$ cat src/rtl/fl_pkg.sv
// fl_pkg: shared states, timing defaults and beat slot placement for the flash stream reader
package fl_pkg;
  typedef enum logic [2:0] {IDLE, FLRST, RECOVER, ACCESS, CAPTURE, SEND} fl_state_t;
  localparam int FL_RST_CYCLES_DEF = 26;
  localparam int FL_RECOVER_CYCLES_DEF = 3;
  localparam int FL_ACCESS_CYCLES_DEF = 6;
  localparam int FL_FRAME_LAST_ADDR = 8294399;
  function automatic int fl_byte_pos(int slot, int lanes, int wb, bit swap);
    int lane;
    int nth;
    lane = slot / wb;
    nth = slot % wb;
    return (lanes - 1 - lane) * wb + (swap ? nth : wb - 1 - nth);
  endfunction
endpackage

$ cat src/rtl/fl_beat_packer.sv
// fl_beat_packer: slot counter and byte insertion into the beat register; FL_BYTE_SWAP_EN selects little-endian words
module fl_beat_packer import fl_pkg::*; #(
  parameter int WORD_BYTES = 2,
  parameter int LANES = 2
) (
  input  logic                          CLOCK_50,
  input  logic                          rst_n,
  input  logic                          clr,
  input  logic                          ins,
  input  logic                          tail,
  input  logic                          rewind,
  input  logic [7:0]                    din,
  output logic [LANES*WORD_BYTES*8-1:0] data,
  output logic                          full
);
  localparam int N = LANES * WORD_BYTES;
  localparam int KW = N > 1 ? $clog2(N) : 1;
`ifdef FL_BYTE_SWAP_EN
  localparam bit SWAP = 1'b1;
`else
  localparam bit SWAP = 1'b0;
`endif
  logic [KW-1:0] k;
  assign full = k == KW'(N - 1);
  // the final byte of a range also zeroes every slot after it
  always_ff @(posedge CLOCK_50 or negedge rst_n)
    if (!rst_n) begin
      k <= '0;
      data <= '0;
    end else if (clr) begin
      k <= '0;
      data <= '0;
    end else begin
      if (rewind) k <= '0;
      else if (ins && !full) k <= k + 1'b1;
      for (int s = 0; s < N; s++)
        if (ins && s == int'(k)) data[fl_byte_pos(s, LANES, WORD_BYTES, SWAP)*8 +: 8] <= din;
        else if (ins && tail && s > int'(k)) data[fl_byte_pos(s, LANES, WORD_BYTES, SWAP)*8 +: 8] <= 8'h00;
    end
endmodule

$ cat src/rtl/fl_stream_reader.sv
// fl_stream_reader: flash reset/recovery then ranged byte streaming packed into valid/ack beats; FL_BYTE_SWAP_EN swaps bytes within words
module fl_stream_reader import fl_pkg::*; #(
  parameter int ADDR_W = 23,
  parameter int WORD_BYTES = 2,
  parameter int LANES = 2,
  parameter int RST_CYCLES = FL_RST_CYCLES_DEF,
  parameter int RECOVER_CYCLES = FL_RECOVER_CYCLES_DEF,
  parameter int ACCESS_CYCLES = FL_ACCESS_CYCLES_DEF
) (
  input  logic                          CLOCK_50,
  input  logic                          rst_n,
  input  logic                          start,
  input  logic [ADDR_W-1:0]             start_addr,
  input  logic [ADDR_W-1:0]             end_addr,
  input  logic                          abort,
  input  logic                          out_ack,
  input  logic [7:0]                    FL_DQ,
  output logic [ADDR_W-1:0]             FL_ADDR,
  output logic                          FL_CE_N,
  output logic                          FL_OE_N,
  output logic                          FL_WE_N,
  output logic                          FL_RST_N,
  output logic [LANES*WORD_BYTES*8-1:0] out_data,
  output logic                          out_valid,
  output logic                          out_last,
  output logic                          busy,
  output logic                          finished,
  output logic                          cfg_err
);
  // a one-cycle access has no wait phase, so byte fetches go straight to CAPTURE
  localparam fl_state_t ENTRY = fl_state_t'((ACCESS_CYCLES > 1) ? ACCESS : CAPTURE);
  fl_state_t state, nxt;
  logic [31:0] cnt;
  logic [ADDR_W-1:0] start_a, end_a;
  logic last_q, fin_q, err_q;
  logic kill, go, bad, ld, inc, ins, tail, rew, done, full;
  assign kill = abort && state != IDLE;
  assign FL_CE_N = !(state == ACCESS || state == CAPTURE || state == SEND);
  assign FL_OE_N = FL_CE_N;
  assign FL_WE_N = 1'b1;
  assign FL_RST_N = state != FLRST;
  assign out_valid = state == SEND;
  assign out_last = last_q;
  assign busy = state != IDLE;
  assign finished = fin_q;
  assign cfg_err = err_q;
  always_ff @(posedge CLOCK_50 or negedge rst_n)
    if (!rst_n) state <= IDLE;
    else state <= nxt;
  always_comb begin
    nxt = state;
    go = 1'b0;
    bad = 1'b0;
    ld = 1'b0;
    inc = 1'b0;
    ins = 1'b0;
    tail = 1'b0;
    rew = 1'b0;
    done = 1'b0;
    if (kill) nxt = IDLE;
    else case (state)
      IDLE: if (start) begin
        bad = start_addr > end_addr;
        go = !bad;
        nxt = bad ? IDLE : FLRST;
      end
      FLRST: nxt = (cnt == 32'(RST_CYCLES - 1)) ? RECOVER : FLRST;
      RECOVER: begin
        ld = cnt == 32'(RECOVER_CYCLES - 1);
        nxt = ld ? ENTRY : RECOVER;
      end
      ACCESS: nxt = (cnt == 32'(ACCESS_CYCLES - 2)) ? CAPTURE : ACCESS;
      CAPTURE: begin
        ins = 1'b1;
        tail = FL_ADDR == end_a;
        inc = !tail;
        nxt = (tail || full) ? SEND : ENTRY;
      end
      SEND: if (out_ack) begin
        done = last_q;
        rew = !last_q;
        nxt = last_q ? IDLE : ENTRY;
      end
      default: nxt = IDLE;
    endcase
  end
  always_ff @(posedge CLOCK_50 or negedge rst_n)
    if (!rst_n) begin
      cnt <= '0;
      FL_ADDR <= '0;
      start_a <= '0;
      end_a <= '0;
      last_q <= 1'b0;
      fin_q <= 1'b0;
      err_q <= 1'b0;
    end else begin
      cnt <= (nxt != state) ? '0 : cnt + 32'd1;
      err_q <= bad;
      if (go) begin
        start_a <= start_addr;
        end_a <= end_addr;
      end
      if (ld) FL_ADDR <= start_a;
      else if (inc) FL_ADDR <= FL_ADDR + 1'b1;
      last_q <= (kill || done || go) ? 1'b0 : tail ? 1'b1 : last_q;
      fin_q <= (kill || go) ? 1'b0 : done ? 1'b1 : fin_q;
    end
  fl_beat_packer #(.WORD_BYTES(WORD_BYTES), .LANES(LANES)) u_pack (
    .CLOCK_50(CLOCK_50),
    .rst_n(rst_n),
    .clr(go),
    .ins(ins),
    .tail(tail),
    .rewind(rew),
    .din(FL_DQ),
    .data(out_data),
    .full(full)
  );
endmodule

$ cat config.mk
export PLATFORM = ihp-sg13g2
export DESIGN_NAME = fl_stream_reader
export DESIGN_NICKNAME = d
export VERILOG_FILES = /design/src/rtl/fl_pkg.sv /design/src/rtl/fl_beat_packer.sv /design/src/rtl/fl_stream_reader.sv
export SDC_FILE = /design/constraint.sdc
export NUM_CORES = 1
export LEC_CHECK = 0
export ABC_CLOCK_PERIOD_IN_PS = 3950
export BUFFER_PORTS_ARGS = -buffer_cell sg13g2_buf_2
export CORE_MARGIN = 20
export CORE_UTILIZATION = 40
export DETAILED_ROUTE_END_ITERATION = 8
export PLACE_DENSITY = 0.62
export SLEW_MARGIN = 20
export SYNTH_ARGS = -nofsm -noshare
export SYNTH_HDL_FRONTEND = slang
export SYNTH_HIERARCHICAL = 1
export SYNTH_SLANG_ARGS = --single-unit
$ cat constraint.sdc
create_clock -name CLOCK_50 -period 3.95 [get_ports CLOCK_50]
set_clock_uncertainty 0.2 [all_clocks]
set_input_delay 0.395 -clock CLOCK_50 [delete_from_list [all_inputs] [get_ports CLOCK_50]]
set_output_delay 0.395 -clock CLOCK_50 [all_outputs]
set_load 0.005 [all_outputs]
==> metrics.txt, run 1 <==
Routed Metal3 length=14.2 mm; xor and xnor fraction of the mapped netlist area=0.0635; flop-to-flop setup slack=1.30 ns; peak supply drop=3.28 mV; Clk Latency, worst-skew pair=0.38 ns; PwrDens=240 nW/um^2; # port buffers=121; CTS Buffer Depth=3; total gr overflow=0; vias in the first global route=7362; overall power=4.38 mW; aggregate global-route resource usage=0.0767; max-fanout violation count=1; P_sw=0.811 mW; final hold vios=0; largest net degree at the start of global routing=17; post-route ant nets=0; simple-gate share of the synthesized area=0.232; initial antenna violation count=0; Max Clk Rate=0.350 GHz; vias=7130; Row Count=51; Hold WC Path Type=in -> reg; die height=236 microns; reg2reg end=cnt[10]$_DFF_PN0_; drt drc=0; H-tree levels=5; cells after synthesis=908; top-count cell post-synth=dfrbpq_1; RSZ-0062 raised after global routing=false; Post-synth top flop=dfrbpq_1; #FFs+latches synth=141; Layout Nets=1184; Sw Share=0.185; Crit Path Category=in -> reg; Final Critical Period=2.86 ns; final wirelength=32.2 mm; Internal Power=3.57 mW; Final Max Tran Viols=0; yosys warns=4; diodes inserted=0; synth cell count leaders=dfrbpq_1 (141), mux2_1 (66), nand2_1 (65), nor4_1 (59), o21ai_1 (58); Final Cycle Share=0.723; startpoint types=input port; post-synth cell types=35; dpl hpwl=24.7 mm; DRT Pass-1 Iters=4; Tapcells=0; combinational power share=0.097; Boundary Pins=123; mux share of post-synthesis cell area=0.0782; syn_nets=967; max_cap viols=0; fillers=2214; status=finished, violations left; post-synth top area share=0.451; hold_ws=0.0271 ns; register share of total power=0.508; critical path capture point type=flop; crit path max fanout=8; main combinational cell family by area after synthesis=simple AND/OR/NAND/NOR gates; Max-slew headroom=0.780; post-synth top area cell=dfrbpq_1; endpoints failing setup=0; WL/cell=28.3 microns; worst setup path endpoint=cnt[5]$_DFF_PN0_; gpl congestion=0.539; Clock Sinks=141; largest cells by area after synthesis=dfrbpq_1 (45%), mux2_1 (7.8%), nor4_1 (4.2%), xor2_1 (3.9%), o21ai_1 (3.4%); cts repair resizes=0; Metal2 WL=17.3 mm; starting density of the core=0.406; Area after DPL=16100 sq um; final setup TNS=0 ns; Metal4 routed WL=737 microns; CTS tree=built; failing checks=fanout limit; global-route wire length before repair=49.4 mm; sequential share of the synthesized area=0.451; Die W=236 microns; clk slew on worst S/H paths=0.03 ns; Worst Setup SP=end_addr[14]; Pleak=1320 nW; initial drt markers=301; post-DR vias/cell=6.28; CTS buffer count=49; fraction of layout cells with a size suffix above 1=0.165; final core occ=0.484; Clock Power Share=0.396; Tightest Pin Transition=0.552 ns; worst r2r src=cnt[22]$_DFF_PN0_; total core area=37700 sq um; P&R area growth vs syn=19.2%; FF-to-FF path depth=10; fin area=18200 sq um; Arrival @ worst endpoint=2.91 ns; mapped cell area=15300 sq um; Worst EP required=4.00 ns; CTS Root Cell=buf_8; post-synthesis compound-gate area fraction=0.103; Mean Syn Cell Area=16.9 sq um; die area=55500 sq um
## cell usage in the layout, fill, tap and decap left out
cell type	instances
nor2b_1	18
nor2b_2	1
tiehi	1
dlygate4sd3_1	32
nand2b_1	42
a21o_1	27
and4_1	21
or2_2	1
nand3_1	13
and2_1	13
buf_1	84
nor2_2	2
xor2_1	41
inv_1	55
nand2b_2	1
a221oi_1	7
xnor2_1	26
nor2_1	41
buf_8	33
nand3b_1	12
nor4_1	59
nor3_1	32
a22oi_1	10
a21oi_1	47
nand2_1	65
buf_2	121
nand4_1	18
dfrbpq_1	141
mux2_1	66
a21oi_2	5
and3_1	5
o21ai_1	58
buf_16	16
nor4_2	7
or2_1	15
## power groups by stage
stage,Clock (mW),Sequential (mW),Combinational [mW]
after detailed placement,0,2.24,0.403
final,1.73,2.23,0.423
after CTS,1.75,2.23,0.407
after global routing,1.82,2.24,0.468
after floorplan,0,2.20,0.308
after global placement,0,2.24,0.399
## cell type report
class | instances | area (sq um) | share of cell area
clock buffer | 49 | 1500 | 0.0824
clock inverter | 13 | 70.8 | 0.00388
sequential | 141 | 6910 | 0.379
inverter | 42 | 229 | 0.0125
tie | 1 | 7.26 | 0.000398
multi-input combinational | 653 | 7300 | 0.400
timing repair buffer | 237 | 2230 | 0.122
## stage by stage
stage,setup slack (ns),std cells
after floorplan,1.77,908
after CTS,1.30,1106
after global routing,0.762,1136
final,1.09,1136
after global placement,1.07,1042
after detailed placement,1.03,1042
## worst min-delay path by stage
stage                             from                          end  slack, ns  cells past startpoint
6_report                      FL_DQ[4]  u_pack/data[28]$_DFFE_PN0P_       0.03                      3
5_1_grt                 start_addr[12]      start_a[12]$_DFFE_PN0P_      0.002                      2
4_1_cts                       FL_DQ[5]  u_pack/data[29]$_DFFE_PN0P_      0.003                      3
3_5_place_dp   start_a[13]$_DFFE_PN0P_      start_a[13]$_DFFE_PN0P_       0.08                      2
3_3_place_gp    start_a[6]$_DFFE_PN0P_       start_a[6]$_DFFE_PN0P_       0.07                      2
2_1_floorplan   start_a[2]$_DFFE_PN0P_       start_a[2]$_DFFE_PN0P_       0.06                      2
## critical path, cell delays in order
cell and delay [ns]:
dlygate4sd3_1 0.34, buf_2 0.08, nand2b_1 0.08, nand4_1 0.16
nor4_1 0.21, and4_1 0.18, a22oi_1 0.11, o21ai_1 0.32
nand2_1 0.37, buf_1 0.25, buf_1 0.22, mux2_1 0.18
## registers in the layout, summed over array words and instances (netlist names)
signal and count:
cnt 32, state 3, start_a 23, u_pack/data 32, cfg_err 1, end_a 23
u_pack/k 2, FL_ADDR 23, out_last 1, finished 1
## logic make-up (layout without fill, tap and decap cells)
| logic type | after synthesis | after routing |
|---|---|---|
| other | 1 | 1 |
| XOR/XNOR | 67 | 67 |
| flip-flops | 141 | 141 |
| AND/OR/NAND/NOR | 366 | 366 |
| multiplexers | 66 | 66 |
| buffers and inverters | 113 | 341 |
| AO/OA/AOI/OAI | 154 | 154 |
## timing repair
action,4_1_cts,5_1_grt
endpoints found under the setup margin,0,0
setup buffers,0,0
hold buffers,2,30
hold endpoints to repair,2,30
## layer usage
metal	global-route usage	share of wire	up-vias
Metal1	-	-	3745
Metal2	0.189	0.54	3277
Metal3	0.123	0.44	108
Metal4	0.00166	0.023	0
Metal5	0	0	-
Note: power is estimated with default switching activity, not from simulation.
==> run 2, diff against run 1 <==
ABC_CLOCK_PERIOD_IN_PS = 2500   (was 3950)
PLACE_DENSITY = 0.65   (was 0.62)
clock period = 2.5 ns   (was 3.95 ns; I/O delays follow)
==> metrics.txt, run 2 (synthesis results as in run 1) <==
Clock Sinks=141 (unchanged); worst setup margin=0.198 ns (-0.896 ns); dpl hpwl=25.0 mm (+1.1%); flip-flop and latch area=6910 sq um (unchanged); CTS tree=built; Final Critical Period=2.30 ns; RSZ-0062 raised after global routing=false; DRT Pass-1 Iters=5 (+1); Hold WC Path Type=reg -> reg; Die W=236 microns (unchanged); total gr overflow=0 (unchanged); hold_ws=0.0797 ns (+0.0526 ns); failing checks=fanout limit; final core occ=0.503 (+0.0181); flop-to-flop setup slack=0.20 ns (-1.10 ns); vias in the first global route=7495 (+1.8%); worst hold path startpoint=start_a[2]$_DFFE_PN0P_; WL/cell=28.0 microns (-1.0%); startpoint types=input port; starting density of the core=0.406 (unchanged); diodes inserted=0 (unchanged); endpoints failing setup=0 (unchanged); CTS buffer count=49 (unchanged); hold path endpoint=start_a[2]$_DFFE_PN0P_; fin area=18900 sq um (+3.7%); Final Max Tran Viols=0 (unchanged); Max-slew headroom=0.847 (+0.0668); overall power=6.97 mW (+59%); hold depth=2 (-1); Row Count=51 (unchanged); Area after DPL=16400 sq um (+1.5%); final setup TNS=0 ns (unchanged); Clk Latency, worst-skew pair=0.37 ns (about the same); most frequent cells in the layout=dfrbpq_1 (141), buf_2 (130), buf_1 (87); commonest non-fill, non-tap cell in the layout=dfrbpq_1; Worst EP required=2.55 ns (-1.45 ns); fillers=2111 (-4.7%); drt drc=0 (unchanged); final hold vios=0 (unchanged); Tightest Pin Transition=0.384 ns (-0.167 ns); dpl ws=0.112 ns (-0.913 ns); reg2reg end=cnt[25]$_DFF_PN0_; Inst Count DP=1060 (+1.7%); aggregate global-route resource usage=0.0781 (+0.00140); PwrDens=368 nW/um^2 (+53%); post-DR vias/cell=6.37 (+1.5%); # port buffers=121 (unchanged); fraction of layout cells with a size suffix above 1=0.173 (+0.00827); gpl congestion=0.533 (-1.1%); CTS Root Cell=buf_8; Final Cycle Share=0.921; FF-to-FF path depth=10 (unchanged); critical path capture point type=flop; initial drt markers=430 (+43%); Pleak=1300 nW (-1.5%); multi-input logic area=7310 sq um (+0.15%); crit path max fanout=8 (unchanged); biggest regs=cnt (32), u_pack/data (32); Boundary Pins=123 (unchanged); die height=236 microns (unchanged); Layout Nets=1228 (+3.7%); vias=7520 (+5.5%); die area=55500 sq um (unchanged); CTS Buffer Depth=3 (unchanged); Tapcells=0 (unchanged); Max Clk Rate=0.434 GHz; max_cap viols=0 (unchanged); postcts setup bufs=0 (unchanged); peak supply drop=3.71 mV (+13%); final wirelength=33.1 mm (+2.8%); worst r2r src=cnt[5]$_DFF_PN0_; initial antenna violation count=0 (unchanged); Arrival @ worst endpoint=2.35 ns (-0.56 ns); H-tree levels=5 (unchanged); status=finished, violations left; clk slew on worst S/H paths=0.02 ns (about the same); Crit Path Category=in -> reg; max-fanout violation count=1 (unchanged); post-route ant nets=0 (unchanged); global-route wire length before repair=50.7 mm (+2.5%); P&R area growth vs syn=23.6%; largest net degree at the start of global routing=17 (unchanged); non-filler cells, final=1180 (+3.9%); total core area=37700 sq um (unchanged)
[run 2: changes by cell type in the layout (fill, tap and decap cells not counted), moves of 3 or more]
cell,change
buf_8,+6
buf_2,+9
dlygate4sd3_1,+26
buf_1,+3
[run 2: how the worst max path moves through the flow]
| stage | start | endpoint | slack [ns] | cells after the start |
|---|---|---|---|---|
| finish | end_addr[13] | end_a[1]$_DFFE_PN0P_ | 0.20 | 12 |
| global route | end_addr[14] | end_a[22]$_DFFE_PN0P_ | 0.05 | 12 |
| CTS | end_addr[14] | start_a[22]$_DFFE_PN0P_ | 0.13 | 12 |
| detailed placement | end_addr[14] | end_a[1]$_DFFE_PN0P_ | 0.11 | 11 |
| global placement | end_addr[14] | end_a[0]$_DFFE_PN0P_ | 0.15 | 11 |
| floorplan | end_addr[14] | u_pack/data[11]$_DFFE_PN0P_ | 0.46 | 14 |
[run 2: layer usage]
| metal | part of all wire | vias up | track usage | wire [microns] |
|---|---|---|---|---|
| Metal2 | 0.56 | 3492 | 0.205 | 18500 |
| Metal5 | 0.00024 | - | 0 | 8 |
| Metal4 | 0.036 | 4 | 0.00206 | 1180 |
| Metal3 | 0.41 | 186 | 0.116 | 13500 |
| Metal1 | - | 3838 | - | - |
[run 2: critical path, cell delays in order]
cell and delay [ns]:
dlygate4sd3_1 0.36, buf_2 0.09, nand2b_1 0.07, nand4_1 0.17
nor4_2 0.17, and4_1 0.17, a22oi_1 0.13, o21ai_1 0.24
buf_1 0.18, buf_2 0.16, buf_1 0.18, mux2_1 0.19
[run 2: area by class of cell]
class                   count  area share
clock inverters            13     0.00374
clock buffers              49      0.0795
multi-input cells         653       0.386
tie cells                   1    0.000383
flip-flops and latches    141       0.365
repair buffers            281       0.153
inverters                  42      0.0122
[run 2: power breakdown]
part           switching (mW)  internal, mW
Clock                   0.813          1.91
Combinational           0.345         0.386
Sequential              0.126          3.39
Total                    1.28          5.68
[run 2: what timing repair did]
item	CTS	global route
hold buffers	58	0
endpoints found under the hold margin	81	0
gates resized for setup	0	4
setup endpoints to repair	0	24
